This design was run with a modified .lib file in place of the original IHP SG13G2 PDK's. Gate delays, capacitances and power were changed (see the excerpt below), so these are not the results of the original IHP SG13G2. The PDK's .lef, .gds and wire RC files are unchanged.

--- config.mk ---
export PLATFORM = ihp-sg13g2
export DESIGN_NAME = int_arbiter
export DESIGN_NICKNAME = d
export VERILOG_FILES = /design/src/rtl/int_arbiter.sv
export SDC_FILE = /design/constraint.sdc
export NUM_CORES = 1
export LEC_CHECK = 0
export ABC_AREA = 1
export BUFFER_PORTS_ARGS = -buffer_cell sg13g2_buf_4
export CAP_MARGIN = 25
export CELL_PAD_IN_SITES_DETAIL_PLACEMENT = 0
export CELL_PAD_IN_SITES_GLOBAL_PLACEMENT = 1
export CORE_MARGIN = 20
export CORE_UTILIZATION = 29
export CTS_BUF_LIST = sg13g2_buf_2 sg13g2_buf_4 sg13g2_buf_8
export DETAILED_ROUTE_END_ITERATION = 8
export LIB_FILES = /design/modified/sg13g2_stdcell_typ_1p20V_25C.lib
export PLACE_DENSITY_LB_ADDON = 0.1
export SYNTH_ARGS = -nofsm -noshare
export SYNTH_HDL_FRONTEND = slang
export SYNTH_SLANG_ARGS = --single-unit
export TNS_END_PERCENT = 5
--- constraint.sdc ---
create_clock -name clk -period 0.8 [get_ports clk]
set_input_delay 0.2 -clock clk [delete_from_list [all_inputs] [get_ports clk]]
set_output_delay 0.2 -clock clk [all_outputs]
set_load 0.05 [all_outputs]
--- src/rtl/int_arbiter.sv ---
// Prioritised interrupt controller: per-source edge capture into a pending register,
// software mask, fixed-priority select and a REQ/ack/eret handshake to the CPU.

module int_src_cap (
  input  logic clk,
  input  logic RSTN,
  input  logic src,
  input  logic clr,
  output logic pend
);
  logic irq_q;

  // New edge wins over a same-cycle clear.
  always_ff @(posedge clk or negedge RSTN) begin
    if (!RSTN) begin
      irq_q <= 1'b0;
      pend  <= 1'b0;
    end else begin
      irq_q <= src;
      pend  <= (pend & ~clr) | (src & ~irq_q);
    end
  end
endmodule

module int_arbiter #(
  parameter int N_SRC = 4,
  parameter int ID_W  = 3
) (
  input  logic             clk,
  input  logic             RSTN,
  input  logic [N_SRC-1:0] irq_src,
  input  logic             we,
  input  logic [1:0]       addr,
  input  logic [31:0]      wdata,
  output logic [31:0]      rdata,
  output logic             INT,
  output logic [ID_W-1:0]  int_id,
  input  logic             int_ack,
  input  logic             eret,
  output logic             in_service
);
  typedef enum logic [1:0] {
    IDLE    = 2'd0,
    REQ     = 2'd1,
    SERVICE = 2'd2
  } state_t;

  state_t           state, state_d;
  logic [N_SRC-1:0] mask, pending, act, clr, ack_clr;
  logic [ID_W-1:0]  sel, cur_id, cur_id_d, int_id_d;
  logic             act_any, int_d, svc_d, ack_fire;
  logic             unused_wdata;

  assign unused_wdata = ^wdata[31:N_SRC];

  genvar g;
  generate
    for (g = 0; g < N_SRC; g++) begin : g_src
      int_src_cap u_cap (
        .clk  (clk),
        .RSTN (RSTN),
        .src  (irq_src[g]),
        .clr  (clr[g]),
        .pend (pending[g])
      );
    end
  endgenerate

  assign act     = pending & mask;
  assign act_any = |act;

  // Scan high to low so the lowest active index ends up selected.
  always_comb begin
    sel = '0;
    for (int i = N_SRC - 1; i >= 0; i--)
      if (act[i]) sel = ID_W'(i);
  end

  always_comb begin
    ack_clr = '0;
    for (int i = 0; i < N_SRC; i++)
      ack_clr[i] = ack_fire && (int_id == ID_W'(i));
  end

  assign clr = ack_clr | ((we && addr == 2'd1) ? wdata[N_SRC-1:0] : '0);

  always_comb begin
    state_d  = state;
    int_d    = INT;
    int_id_d = int_id;
    cur_id_d = cur_id;
    svc_d    = in_service;
    ack_fire = 1'b0;
    case (state)
      IDLE: if (act_any) begin
        state_d  = REQ;
        int_d    = 1'b1;
        int_id_d = sel;
      end
      REQ: begin
        if (!act_any) begin
          state_d = IDLE;
          int_d   = 1'b0;
        end else if (int_ack) begin
          state_d  = SERVICE;
          int_d    = 1'b0;
          svc_d    = 1'b1;
          cur_id_d = int_id;
          ack_fire = 1'b1;
        end else begin
          int_id_d = sel;
        end
      end
      SERVICE: if (eret) begin
        state_d = IDLE;
        svc_d   = 1'b0;
      end
      default: begin
        state_d = IDLE;
        int_d   = 1'b0;
        svc_d   = 1'b0;
      end
    endcase
  end

  always_ff @(posedge clk or negedge RSTN) begin
    if (!RSTN) begin
      state      <= IDLE;
      INT        <= 1'b0;
      int_id     <= '0;
      cur_id     <= '0;
      in_service <= 1'b0;
      mask       <= '0;
    end else begin
      state      <= state_d;
      INT        <= int_d;
      int_id     <= int_id_d;
      cur_id     <= cur_id_d;
      in_service <= svc_d;
      if (we && addr == 2'd0) mask <= wdata[N_SRC-1:0];
    end
  end

  always_comb begin
    rdata = '0;
    case (addr)
      2'd0: rdata = 32'(mask);
      2'd1: rdata = 32'(pending);
      2'd2: rdata = {27'b0, state, in_service, INT, 1'b0};
      2'd3: rdata = 32'(cur_id);
      default: rdata = '0;
    endcase
  end
endmodule

--- ihp-sg13g2_excerpts/config.mk ---
# From ihp-sg13g2/config.mk (excerpt)
# A value set with ?= is a default, which the design's own settings replace.
export DONT_USE_CELLS += \
sg13g2_lgcp_1 \
sg13g2_sighold \
sg13g2_slgcp_1 \
sg13g2_dfrbp_2
export IO_PLACER_V ?= Metal2
export IO_PLACER_H ?= Metal3
export CORE_MARGIN ?= 17.5
export PLACE_DENSITY ?= 0.65
export MIN_ROUTING_LAYER    ?= Metal2
export MAX_ROUTING_LAYER    ?= Metal5
--- ihp-sg13g2_excerpts/tech.lef ---
# From ihp-sg13g2/lef/sg13g2_tech.lef (excerpt)
LAYER Metal2
  TYPE ROUTING ;
  DIRECTION VERTICAL ;
  PITCH 0.48 ;
  WIDTH 0.20 ;
END Metal2
LAYER Metal3
  TYPE ROUTING ;
  DIRECTION HORIZONTAL ;
  PITCH 0.42 ;
  WIDTH 0.20 ;
END Metal3
LAYER Metal4
  TYPE ROUTING ;
  DIRECTION VERTICAL ;
  PITCH 0.48 ;
  WIDTH 0.20 ;
END Metal4
LAYER Metal5
  TYPE ROUTING ;
  DIRECTION HORIZONTAL ;
  PITCH 0.42 ;
  WIDTH 0.20 ;
END Metal5
# From ihp-sg13g2/lef/sg13g2_stdcell.lef (excerpt)
SITE CoreSite
  CLASS CORE ;
  SIZE 0.48 BY 3.78 ;
END CoreSite
--- ihp-sg13g2_excerpts/setRC.tcl ---
# From ihp-sg13g2/setRC.tcl (excerpt)
# kohm/um and pF/um, for estimates until the routed wires are extracted.
set_layer_rc -layer Metal2 -resistance 2.53519E-03 -capacitance 1.69121E-04
set_layer_rc -layer Metal3 -resistance 1.54329E-03 -capacitance 1.82832E-04
set_layer_rc -layer Metal4 -resistance 6.31424E-04 -capacitance 1.66454E-04
set_layer_rc -layer Metal5 -resistance 6.84051E-04 -capacitance 8.57431E-05
set_wire_rc -signal -resistance 2.07259E-03 -capacitance 1.73072E-04
set_wire_rc -clock -resistance 2.48603E-03 -capacitance 1.44812E-04
--- ihp-sg13g2_excerpts/modified/cells.lib ---
/* Modified .lib (not the original IHP SG13G2 values) */
/* An excerpt, not the whole library; the values are the modified ones that the flow read. Cells:
   for some kinds of gate, the type with the most total area after synthesis of the first run. It
   also covers part of the worst setup path after synthesis of the first run. Delay tables are given
   for some arcs of that path, cut to the rows and columns near its slews and loads. Where several
   tables fit an arc's edges, the slowest sets its delay; tables that set no delay on this path are
   left out. The other tables are samples, cut to their first index points. Other cells, attributes
   and tables are omitted. */
/* /design/modified/sg13g2_stdcell_typ_1p20V_25C.lib (modified) */
library (sg13g2_stdcell_typ_1p20V_25C) {
  delay_model : table_lookup;
  capacitive_load_unit (1,pf);
  leakage_power_unit : "1pW";
  time_unit : "1ns";
  voltage_unit : "1V";
  nom_voltage : 1.2;
  power_lut_template (POWER_7x7ds1) {
    variable_1 : input_transition_time;
    variable_2 : total_output_net_capacitance;
  }
  lu_table_template (TIMING_DELAY_7x7ds1) {
    variable_1 : input_net_transition;
    variable_2 : total_output_net_capacitance;
  }
  power_lut_template (passive_POWER_7x1ds1) {
    variable_1 : input_transition_time;
  }
  cell (sg13g2_a21oi_1) {
    area : 9.072;
    cell_leakage_power : 70.9757;
    pin (Y) {
      direction : "output";
      function : "!((A1*A2)+B1)";
    }
    pin (A1) {
      direction : "input";
      capacitance : 0.00241114;
    }
    pin (A2) {
      direction : "input";
      capacitance : 0.00243959;
    }
    pin (B1) {
      direction : "input";
      capacitance : 0.00230263;
    }
  }
  cell (sg13g2_a22oi_1) {
    area : 10.8486;
    pin (Y) {
      direction : "output";
      function : "!((A1*A2)+(B1*B2))";
      timing () {
        related_pin : "B2";
        timing_sense : negative_unate;
        timing_type : combinational;
        when : "(A1 * !A2)";
        cell_rise (TIMING_DELAY_7x7ds1) {
          index_1 ("0.0186, 0.0966");
          index_2 ("0.001, 0.0234");
          values ( \
            "0.0493656, 0.183105", \
            "0.0774855, 0.21882" \
          );
        }
      }
    }
    pin (A1) {
      direction : "input";
      capacitance : 0.00248289;
    }
    pin (A2) {
      direction : "input";
      capacitance : 0.00247655;
    }
    pin (B1) {
      direction : "input";
      capacitance : 0.0024303;
    }
    pin (B2) {
      direction : "input";
      capacitance : 0.00241231;
    }
  }
  cell (sg13g2_and3_1) {
    area : 12.7008;
    cell_leakage_power : 55.7316;
    pin (X) {
      direction : "output";
      function : "(A*B*C)";
      timing () {
        related_pin : "A";
        timing_sense : positive_unate;
        timing_type : combinational;
        cell_rise (TIMING_DELAY_7x7ds1) {
          index_1 ("0.0186, 0.0966");
          index_2 ("0.001, 0.0234");
          values ( \
            "0.0692233, 0.127441", \
            "0.093709, 0.15232" \
          );
        }
      }
    }
    pin (A) {
      direction : "input";
      capacitance : 0.00263715;
    }
    pin (B) {
      direction : "input";
      capacitance : 0.00261499;
    }
    pin (C) {
      direction : "input";
      capacitance : 0.00262338;
    }
  }
  cell (sg13g2_buf_1) {
    area : 7.2576;
    cell_leakage_power : 80.5314;
    pin (X) {
      direction : "output";
      function : "A";
      timing () {
        related_pin : "A";
        timing_sense : positive_unate;
        timing_type : combinational;
        cell_rise (TIMING_DELAY_7x7ds1) {
          index_1 ("0.0186, 0.0966");
          index_2 ("0.001, 0.0234, 0.039");
          values ( \
            "0.0506949, 0.117621, 0.162069", \
            "0.0846338, 0.152213, 0.196733" \
          );
        }
      }
      internal_power () {
        related_pin : "A";
        rise_power (POWER_7x7ds1) {
          index_1 ("0.0186, 0.0966, 0.174");
          index_2 ("0.001, 0.0234");
          values ( \
            "0.00394295, 0.00422585", \
            "0.0037557, 0.00398759", \
            "0.00378192, 0.00395202" \
          );
        }
      }
    }
    pin (A) {
      direction : "input";
      capacitance : 0.00230866;
    }
  }
  cell (sg13g2_dfrbpq_1) {
    area : 48.9888;
    cell_leakage_power : 316.52;
    pin (Q) {
      direction : "output";
      function : "IQ";
      timing () {
        related_pin : "CLK";
        timing_sense : non_unate;
        timing_type : rising_edge;
        cell_rise (TIMING_DELAY_7x7ds1) {
          index_1 ("0.0186, 0.0966");
          index_2 ("0.001, 0.0234, 0.039");
          values ( \
            "0.112545, 0.15952, 0.190708", \
            "0.139596, 0.186985, 0.218256" \
          );
        }
      }
    }
    pin (CLK) {
      direction : "input";
      capacitance : 0.00238192;
      internal_power () {
        rise_power (passive_POWER_7x1ds1) {
          index_1 ("0.0186, 0.0966");
          values ( \
            "0.0130352, 0.0125794" \
          );
        }
      }
    }
    pin (D) {
      direction : "input";
      capacitance : 0.00122087;
    }
    pin (RESET_B) {
      direction : "input";
      capacitance : 0.00437453;
    }
    ff (IQ,IQN) {
      clear : "RESET_B'";
      clocked_on : "CLK";
      next_state : "D";
    }
  }
  cell (sg13g2_inv_1) {
    area : 5.4432;
    cell_leakage_power : 42.8422;
    pin (Y) {
      direction : "output";
      function : "!(A)";
      timing () {
        related_pin : "A";
        timing_sense : negative_unate;
        timing_type : combinational;
        cell_rise (TIMING_DELAY_7x7ds1) {
          index_1 ("0.0186, 0.0966, 0.174");
          index_2 ("0.001, 0.0234");
          values ( \
            "0.0271454, 0.112064", \
            "0.0525801, 0.16814", \
            "0.0652863, 0.21256" \
          );
        }
      }
    }
    pin (A) {
      direction : "input";
      capacitance : 0.00344094;
    }
  }
  cell (sg13g2_mux2_1) {
    area : 18.144;
    cell_leakage_power : 145.34;
    pin (X) {
      direction : "output";
      function : "(!S*A0)+(S*A1)";
      timing () {
        related_pin : "A0";
        timing_sense : positive_unate;
        timing_type : combinational;
        cell_rise (TIMING_DELAY_7x7ds1) {
          index_1 ("0.0186, 0.0966");
          index_2 ("0.001, 0.0234, 0.039");
          values ( \
            "0.0614324, 0.116346, 0.150862", \
            "0.0890472, 0.144219, 0.178811" \
          );
        }
      }
    }
    pin (A0) {
      direction : "input";
      capacitance : 0.00258591;
    }
    pin (A1) {
      direction : "input";
      capacitance : 0.00268269;
    }
    pin (S) {
      direction : "input";
      capacitance : 0.00469679;
    }
  }
  cell (sg13g2_nand2_1) {
    area : 7.2576;
    cell_leakage_power : 55.247;
    pin (Y) {
      direction : "output";
      function : "!(A*B)";
      internal_power () {
        related_pin : "B";
        rise_power (POWER_7x7ds1) {
          index_1 ("0.0186, 0.0966");
          index_2 ("0.001, 0.0234, 0.039");
          values ( \
            "0.00138107, 0.00148553, 0.00146805", \
            "0.00127306, 0.00138915, 0.00139283" \
          );
        }
      }
    }
    pin (A) {
      direction : "input";
      capacitance : 0.00259734;
    }
    pin (B) {
      direction : "input";
      capacitance : 0.00268031;
    }
  }
  cell (sg13g2_nand3_1) {
    area : 9.072;
    pin (Y) {
      direction : "output";
      function : "!(A*B*C)";
      timing () {
        related_pin : "A";
        timing_sense : negative_unate;
        timing_type : combinational;
        cell_fall (TIMING_DELAY_7x7ds1) {
          index_1 ("0.0186, 0.0966");
          index_2 ("0.039, 0.0648");
          values ( \
            "0.314302, 0.49095", \
            "0.357275, 0.534344" \
          );
        }
      }
    }
    pin (A) {
      direction : "input";
      capacitance : 0.00259179;
    }
    pin (B) {
      direction : "input";
      capacitance : 0.00270854;
    }
    pin (C) {
      direction : "input";
      capacitance : 0.00268125;
    }
  }
  cell (sg13g2_nor2_1) {
    area : 7.2576;
    cell_leakage_power : 43.9495;
    pin (Y) {
      direction : "output";
      function : "!(A+B)";
      timing () {
        related_pin : "B";
        timing_sense : negative_unate;
        timing_type : combinational;
        cell_fall (TIMING_DELAY_7x7ds1) {
          index_1 ("0.0966, 0.174, 0.3294");
          index_2 ("0.001, 0.0234");
          values ( \
            "0.0449244, 0.124572", \
            "0.0567253, 0.160323", \
            "0.071624, 0.213781" \
          );
        }
      }
    }
    pin (A) {
      direction : "input";
      capacitance : 0.00334475;
    }
    pin (B) {
      direction : "input";
      capacitance : 0.00321097;
    }
  }
  cell (sg13g2_o21ai_1) {
    area : 9.072;
    cell_leakage_power : 64.5864;
    pin (Y) {
      direction : "output";
      function : "!((A1+A2)*B1)";
      timing () {
        related_pin : "A1";
        timing_sense : negative_unate;
        timing_type : combinational;
        cell_rise (TIMING_DELAY_7x7ds1) {
          index_1 ("0.0186, 0.0966, 0.174");
          index_2 ("0.001, 0.0234");
          values ( \
            "0.0648363, 0.216918", \
            "0.0924879, 0.248351", \
            "0.110467, 0.275252" \
          );
        }
      }
    }
    pin (A1) {
      direction : "input";
      capacitance : 0.00316926;
    }
    pin (A2) {
      direction : "input";
      capacitance : 0.00314016;
    }
    pin (B1) {
      direction : "input";
      capacitance : 0.00301705;
    }
  }
  cell (sg13g2_tielo) {
    area : 7.2576;
    cell_leakage_power : 25.4531;
    pin (L_LO) {
      direction : "output";
      function : "0";
    }
  }
}
(results with the modified .lib)
==> Yosys cells after proc, flatten, opt, wreduce, memory -nomap -nowiden <==
Cells that the tools add are included.
{ "word_totals": {"reg_bits": 22, "in_bits": 43, "output_inout_bits": 37, "word_cells": 94} }
{ "classes": {"n_eq_ne": 14, "n_mux": 26, "bitwise": 24, "n_reduce_logical": 16} }
{ "op_table": {"columns": ["cell", "count"], "rows": [
  ["case mux 32 bit (4 select lines)", 1],
  ["2-to-1 mux 3 bit", 5],
  ["2-to-1 mux 2 bit", 6],
  ["inequality test 2 bit (second input constant)", 5],
  ["inverter 1 bit", 10],
  ["2-to-1 mux 1 bit", 9],
  ["AND reduction 3 bit", 3],
  ["AND 1 bit", 8],
  ["AND reduction 4 bit", 2],
  ["equality test 2 bit (second input constant)", 3],
  ["equality test 3 x 2 -> 1 bit (second input constant)", 2],
  ["logical AND 1 bit", 6],
  ["case mux 1 bit (3 select lines)", 2],
  ["case mux 2 bit (3 select lines)", 1],
  ["case mux 3 bit (2 select lines)", 1],
  ["AND 4 bit", 1],
  ["equality test 2 x 1 -> 1 bit (second input constant)", 2],
  ["zero test 2 bit", 2],
  ["2-to-1 mux 4 bit", 1],
  ["bitwise OR 1 bit", 4],
  ["bitwise OR 4 bit", 1],
  ["OR reduction 4 bit", 1],
  ["equality test 3 x 1 -> 1 bit (second input constant)", 1],
  ["zero test 3 bit", 1],
  ["2 further kinds", 2]
]} }

==> Longest topological paths before layout <==
Gate-level depths: netlist of the first run.
{ "depth": {"depth_word": 9, "ltp_mapped": 8, "mapped_depth_nobuf": 8} }

==> Cells and area by module <==
From an unflattened synthesis of the first run, not the netlist that was laid out.
{ "hier_totals": {"hier_cells": 148, "hier_area_um2": 2097.4} }
{ "by_module_without_submodules": {"columns": ["mod", "instances", "cells_per_inst", "area_per_inst_um2", "seq_area_each_um2"], "rows": [
  ["int_arbiter", 1, 120, 1516.8, 587.9],
  ["int_src_cap", 4, 7, 145.2, 98.0]
]} }

==> Worst setup path before layout of the first run <==
Ideal clock, no wire load.
{ "synth_path": {"path_type": "input to output", "start": "in addr[1]", "end": "out rdata[1]", "t_arrival_ns": 0.830, "t_required_ns": 0.600, "slack_ns": -0.230, "path_stages": 4, "path_buffers": 0, "cell_sequence": "inv_1 > nor2_1 > a22oi_1 > nand3_1"} }
{ "synth_between": {"elab_chain_cells": 2, "elab_cells_between_ends": 5, "cone_classes": "3 x eq/ne; 1 x mux; 1 x reduce/logical"} }
{ "synth_rtl": {"columns": ["element", "line", "rtl"], "rows": [
  ["start: declaration", "33", "input logic [1:0] addr,"],
  ["equality test 2 bit (tied with other cells)", "146", "case (addr)"],
  ["case mux 32 bit (4 select lines) *", "146", null],
  ["end: declaration", "35", "output logic [31:0] rdata,"]
]} }
Mark *: on every way between the ends. The rest lies on a longest branch, timed or not. The select of a mux whose other input is x is not followed.

==> Worst setup path in the final report of the first run <==
Same ends and word-level chain as after synthesis.

==> Cells and area after synthesis of the first run, for the excerpt's cell types <==
{ "synth_cell_usage": {"columns": ["cell", "count", "area_um2"], "rows": [
  ["dfrbpq_1", 20, 979.8],
  ["buf_1", 28, 203.2],
  ["nand2_1", 20, 145.2],
  ["nand3_1", 11, 99.8],
  ["o21ai_1", 11, 99.8],
  ["inv_1", 16, 87.1],
  ["a21oi_1", 8, 72.6],
  ["mux2_1", 4, 72.6],
  ["nor2_1", 3, 21.8],
  ["a22oi_1", 2, 21.7],
  ["and3_1", 1, 12.7],
  ["tielo", 1, 7.3],
  ["other types (8)", 15, 154.2],
  ["total", 140, 1977.6]
]} }

==> Worst setup path after synthesis of the first run, arc by arc <==
Ideal clock, no wire load.
{ "synth_path_start": {"path_type": "input to output", "input_arrival_ns": 0.2000} }
{ "synth_path_arcs": {"columns": ["cell", "pins", "edge_in_out", "in_slew_ns", "fanout", "output_load_pF", "cell_delay_ns", "out_arrival_ns"], "rows": [
  ["inv_1", "A to Y", "fall to rise", 0.0000, 7, 0.0197, 0.0860, 0.2860],
  ["nor2_1", "B to Y", "rise to fall", 0.1107, 2, 0.0049, 0.0618, 0.3478],
  ["a22oi_1", "B2 to Y", "fall to rise", 0.0416, 1, 0.0026, 0.0675, 0.4153],
  ["nand3_1", "A to Y", "rise to fall", 0.0631, 1, 0.0500, 0.4142, 0.8295]
]} }
{ "synth_capture": {"t_arrival_ns": 0.8295, "t_required_ns": 0.6000, "slack_ns": -0.2295} }

(results with the modified .lib)
==> results.txt, run 1 <==
#FFs+latches synth: 20
# Taps: 0
min Tclk post-route: 0.888 ns
core area: 0.00652 mm2
# DRC: 0
setup TNS: -0.725 ns
Inst Count DP: 175
Port-buffer cells: 23
Detailed Route WL: 4450 um
max-slew violation count: 0
ys flop type: dfrbpq_1
Fill cells: 424
fraction of layout cells with a size suffix above 1: 30.3%
final worst slack: -0.0882 ns
# hold bufs at CTS: 0
RSZ-0062 raised after global routing: true
Final Net Count: 230
first-pass GRT wire length: 6650 um
Setup-failing EPs final: 13
hold_ws: 0.0917 ns
max-fanout violation count: 0
R2R cell count: 8
largest net degree at the start of global routing: 9
max-cap check violation count: 0
area of the multi-input gates: 715 um2
Worst EP arrival: 0.69 ns
# rows: 21
DR WL/cell: 24.1 um
clock tree sinks: 20
DIE AREA: 0.0150 mm2
synthesized cell area: 0.00198 mm2
fin crit share: 111%
Worst Min Path Start: irq_src[3]
detailed placer's ending HPWL: 3720 um
GRT Total Usage: 4.18%
CTS clock-pin slew for the worst setup and hold paths: 0.04 ns
Clock Path Buffers: 2
top-count cell post-synth: buf_1
WS Path Type: in -> out
FMAX: 1130 MHz
post-synthesis cell count: 140
antenna-violating nets left: 0
number of CTS-inserted buffers: 5
Initial Util: 30.4%
Power Dens Cells: 1460 mW/mm2
endpoints failing hold: 0
GRT overflow: 0
Pleak: 0.120 uW
hold crit path type: in -> reg
hold path depth: 1
R2R setup slack: -0.02 ns
ANT cells: 0
floorplan die height: 123 um
H-tree level count: 2
Iter 0 DRT Violations: 50
Syn Area/Cell: 14.1 um2
Area growth syn-to-layout: 35.5%
GP Congestion: 0.515
top cell type's share of synthesized area: 49.5%
final non-filler cell total: 185
Slew headroom: 95.0%
Seq/Total Area, Yosys: 49.5%
1st-pass router iterations: 4
# IOs: 80
Unique masters post-synth: 20
CTS Root Cell: buf_4
R2R Path End: g_src[1].u_cap.pend
Peak VDD IR: 12200 uV
initial antenna violation count: 0
CTS tree: done
vias: 894
Seq. cell area: 985 um2
failing checks: negative setup slack
worst flop-to-flop path startpoint: g_src[1].u_cap.pend
vias in the first global route: 934
Synth area leader: dfrbpq_1
Worst Hold Path EP: g_src[3].u_cap.irq_q
Worst Setup Start Kind: primary input
worst path required time: 0.60 ns
Final Core Density: 41.1%
ranking of synthesized cells by area: dfrbpq_1, buf_1, nand2_1
DIE WIDTH: 123 um
Slew @ Worst Pin: 0.124 ns
crit-path max FO: 5
vias per inst: 4.83
worst skew pair latency: 0.19 ns
Final Skew: 0.00647 ns
Synth top cells by count: buf_1, dfrbpq_1, nand2_1
crit end category: primary output
Yosys warnings: 1
run status: complete, but fails checks
==> worst max-delay path, cell delays in order <==
cell and delay [ns]:
buf_16 0.07, nor2_2 0.11, a22oi_1 0.09, nand3_1 0.08
buf_4 0.14
==> report_power, final <==
part | switching (uW) | total [uW] | internal (uW)
clock | 197 | 355 | 158
combinational | 875 | 1290 | 419
sequential | 157 | 2250 | 2090
total | 1230 | 3900 | 2670
==> sequential cells by signal, indices dropped and copies added, names as in the netlist <==
register           cells
state                  2
INT                    1
g_src.u_cap.irq_q      4
cur_id                 2
mask                   4
g_src.u_cap.pend       4
int_id                 2
in_service             1
==> through the flow <==
step | area [um2] | power (uW) | worst slack, ns
2_1_floorplan | 2220 | 3070 | -0.147
3_3_place_gp | 2480 | 3500 | -0.165
3_5_place_dp | 2480 | 3500 | -0.171
4_1_cts | 2650 | 3890 | -0.113
5_1_grt | 2680 | 4130 | -0.146
6_report | 2680 | 3900 | -0.0882
==> how the worst max path moves through the flow <==
stage,end,start,slack (ns),depth (start not counted)
3_5_place_dp,rdata[1],addr[1],-0.17,5
5_1_grt,rdata[1],g_src[1].u_cap.pend,-0.15,4
3_3_place_gp,rdata[1],addr[1],-0.16,5
2_1_floorplan,rdata[1],addr[1],-0.15,4
6_report,rdata[1],addr[1],-0.09,5
4_1_cts,rdata[1],g_src[1].u_cap.pend,-0.11,4
==> final cells by class <==
cell class | count | share of cell area, %
Timing Repair Buffer | 41 | 21.2
Clock buffer | 5 | 2.71
Tie cell | 28 | 7.58
Inverter | 17 | 5.08
Multi-Input combinational cell | 74 | 26.7
Sequential cell | 20 | 36.8
==> kinds of logic (layout without fill, tap and decap cells) <==
logic type / after synthesis / count (layout) / synth area share (%)
DFF: 20 / 20 / 49.5
AOI/OAI and AO/OA: 22 / 22 / 10.5
buffers and inverters: 45 / 63 / 15.0
other: 1 / 28 / 0.367
and+or+nand+nor: 48 / 48 / 20.8
muxes: 4 / 4 / 3.67
==> timing repair <==
action	CTS	global route
setup buffers	6	0
setup endpoints to repair	5	18
pin swaps	8	1
endpoints found under the hold margin	0	0
gates resized for setup	9	6
==> placed cells by master, fill, tap and decap left out, drive strengths merged, types with 3 or more instances in the layout <==
master / n
a21oi: 9
inv: 17
tielo: 28
mux2: 4
nand2: 26
nor2: 4
nand2b: 3
dfrbpq: 20
buf: 46
nand3: 11
o21ai: 11
==> layer usage <==
metal / GRT usage, % / share of wire [%] / up-vias / routed length (um)
Metal1: - / - / 505 / -
Metal2: 10.9 / 56 / 379 / 2480
Metal3: 6.42 / 43 / 10 / 1930
Metal4: 0 / 1.1 / 0 / 47
Metal5: 0 / 0 / - / 0
(Power assumes the default switching activity.)
==> run 2: changes to the inputs <==
- CORE_UTILIZATION: 29 -> 34
- clock period: 0.8 -> 1.15 ns (I/O delays scaled with it)
(results with the modified .lib)
==> run 2 against run 1 <==
Against the previous run:
- the run now ends clean
- cell area fell by 9.7%
- sequential power is 30% lower
- count of clock-buffer cells in the layout is the same
- clock power is 29% lower
- via count fell by 4.3%
==> results.txt, run 2 (synthesized netlist as in run 1, its figures left out) <==
largest stage delay on the critical path: 0.14 ns (about the same)
Slew headroom: 90.2% (was 95.0%)
placed inst area: 0.00234 mm2 (was 0.00248 mm2)
# rows: 19 (was 21)
run status: finished, final reports clean (was complete, but fails checks)
Port-buffer cells: 23 (unchanged)
final non-filler cell area: 0.00242 mm2 (was 0.00268 mm2)
DR WL/cell: 24.8 um (was 24.1 um)
vias per inst: 5.01 (was 4.83)
detailed placer's ending HPWL: 3570 um (was 3720 um)
RSZ-0062 raised after global routing: true (unchanged)
DIE AREA: 0.0135 mm2 (was 0.0150 mm2)
Seq pwr share: 59.8% (was 57.7%)
H-tree level count: 2 (unchanged)
critical path's most frequent cell: buf_4
clock tree sinks: 20 (unchanged)
number of CTS-inserted buffers: 5 (unchanged)
Post-CTS Setup Bufs: 0 (was 6)
Largest regs: g_src.u_cap.irq_q: 4 flops, g_src.u_cap.pend: 4 flops, mask: 4 flops (unchanged)
worst path cell trace: buf_4, nor2_2, a22oi_1, nand3_1, buf_4 (was buf_16, nor2_2, a22oi_1, nand3_1, buf_4)
Worst Setup Start Kind: primary input (unchanged)
GRT overflow: 0 (unchanged)
max-cap check violation count: 0 (unchanged)
dpl ws: 0.0372 ns (was -0.171 ns)
hold_ws: 0.183 ns (was 0.0917 ns)
# IOs: 80 (unchanged)
worst path required time: 0.86 ns (was 0.60 ns)
final non-filler cell total: 171 (was 185)
1st-pass router iterations: 3 (was 4)
Iter 0 DRT Violations: 23 (was 50)
# DRC: 0 (unchanged)
Final Net Count: 216 (was 230)
Slew @ Worst Pin: 0.245 ns (was 0.124 ns)
hold crit path type: in -> reg (unchanged)
DIE WIDTH: 116 um (was 123 um)
Final Skew: 0.00595 ns (was 0.00647 ns)
R2R cell count: 7 (was 8)
endpoints failing hold: 0 (unchanged)
final worst slack: 0.0410 ns (was -0.0882 ns)
power share of the clock group: 9.6% (was 9.1%)
GP Congestion: 0.538 (was 0.515)
combinational share of power: 30.7% (was 33.2%)
antenna-violating nets left: 0 (unchanged)
CTS tree: done (unchanged)
crit-path max FO: 8 (was 5)
GRT Total Usage: 4.56% (was 4.18%)
slowest CP cell: buf_4 (unchanged)
worst skew pair latency: 0.19 ns (about the same)
CTS clock-pin slew for the worst setup and hold paths: 0.04 ns (about the same)
vias: 856 (was 894)
initial antenna violation count: 0 (unchanged)
Pleak: 0.0941 uW (was 0.120 uW)
switching pwr: 831 uW (was 1230 uW)
max-slew violation count: 0 (unchanged)
largest net degree at the start of global routing: 9 (unchanged)
hold path depth: 1 (unchanged)
Clock Path Buffers: 2 (unchanged)
# Taps: 0 (unchanged)
FMAX: 902 MHz
Inst Count DP: 166 (was 175)
floorplan die height: 116 um (was 123 um)
vias in the first global route: 992 (was 934)
crit end category: primary output (unchanged)
core area: 0.00545 mm2 (was 0.00652 mm2)
Area growth syn-to-layout: 22.3% (was 35.5%)
min Tclk post-route: 1.11 ns
fin crit share: 96.4%
Peak VDD IR: 8800 uV (was 12200 uV)
ANT cells: 0 (unchanged)
WS Path Type: in -> out (unchanged)
CTS Root Cell: buf_4 (unchanged)
switching share of total power: 31.6% (was 31.5%)
Detailed Route WL: 4240 um (was 4450 um)
Initial Util: 36.3% (was 30.4%)
max-fanout violation count: 0 (unchanged)
first-pass GRT wire length: 6650 um (unchanged)
Worst EP arrival: 0.82 ns (was 0.69 ns)
Cell Int Power: 1800 uW (was 2670 uW)
most frequent cells in the layout: tielo, buf_4, dfrbpq_1, nand2_1, inv_1 (unchanged)
Power Dens Cells: 1090 mW/mm2 (was 1460 mW/mm2)
fraction of layout cells with a size suffix above 1: 24.6% (was 30.3%)
Final Core Density: 44.4% (was 41.1%)
Setup-failing EPs final: 0 (was 13)
==> run 2: cell count changes in the layout (fill, tap and decap cells not counted), sizes merged <==
cell	delta
buf	-14
==> run 2: power by group through the flow <==
stage | clock network (uW) | registers (uW) | logic (uW)
6_report | 251 | 1570 | 805
5_1_grt | 298 | 1590 | 909
4_1_cts | 267 | 1570 | 816
3_5_place_dp | 0 | 1590 | 809
3_3_place_gp | 0 | 1580 | 807
2_1_floorplan | 0 | 1660 | 480
==> run 2: metal layers <==
layer   up-vias  routed length [um]  share of wire [%]  track usage, %
Metal1      472                   -                  -               -
Metal2      382                2190                 52            10.6
Metal3        2                2030                 48            7.92
Metal4        0                  18               0.42               0
Metal5        -                   0                  0               0
==> run 2: cell type report <==
| type | count | area [um2] |
|---|---|---|
| Multi-Input combinational cell | 74 | 697 |
| Clock buffer | 5 | 72.6 |
| Tie cell | 28 | 203 |
| Sequential cell | 20 | 980 |
| Fill cell | 351 | 3030 |
| Inverter | 17 | 102 |
| Timing Repair Buffer | 27 | 365 |
==> run 2: path summary, 6_finish.rpt <==
path	slack (ns)	end	from
worst max-delay path	0.04	rdata[1]	addr[0]
worst min-delay path	0.18	g_src[1].u_cap.irq_q	irq_src[1]
worst max register to register	0.28	g_src[2].u_cap.pend	g_src[2].u_cap.pend
worst min register to register	0.20	g_src[2].u_cap.pend	g_src[2].u_cap.irq_q
max in group asynchronous	0.58	cur_id[0]	RSTN
min in group asynchronous	0.28	g_src[3].u_cap.pend	RSTN
==> run 2: stage by stage <==
stage               power [uW]  setup TNS, ns
floorplan                 2140              0
global placement          2390              0
CTS                       2650              0
detailed placement        2390              0
finish                    2630              0
global route              2800       -0.00324
==> run 2: critical path: cells and delay by family <==
family | cells | cell delay, ns
buffers and inverters | 2 | 0.24
and+or+nand+nor | 2 | 0.20
AOI/OAI and AO/OA | 1 | 0.10
==> run 2: repair_timing <==
item	4_1_cts	5_1_grt
endpoints found under the setup margin	0	3
resized for setup	0	2
hold buffers	0	0
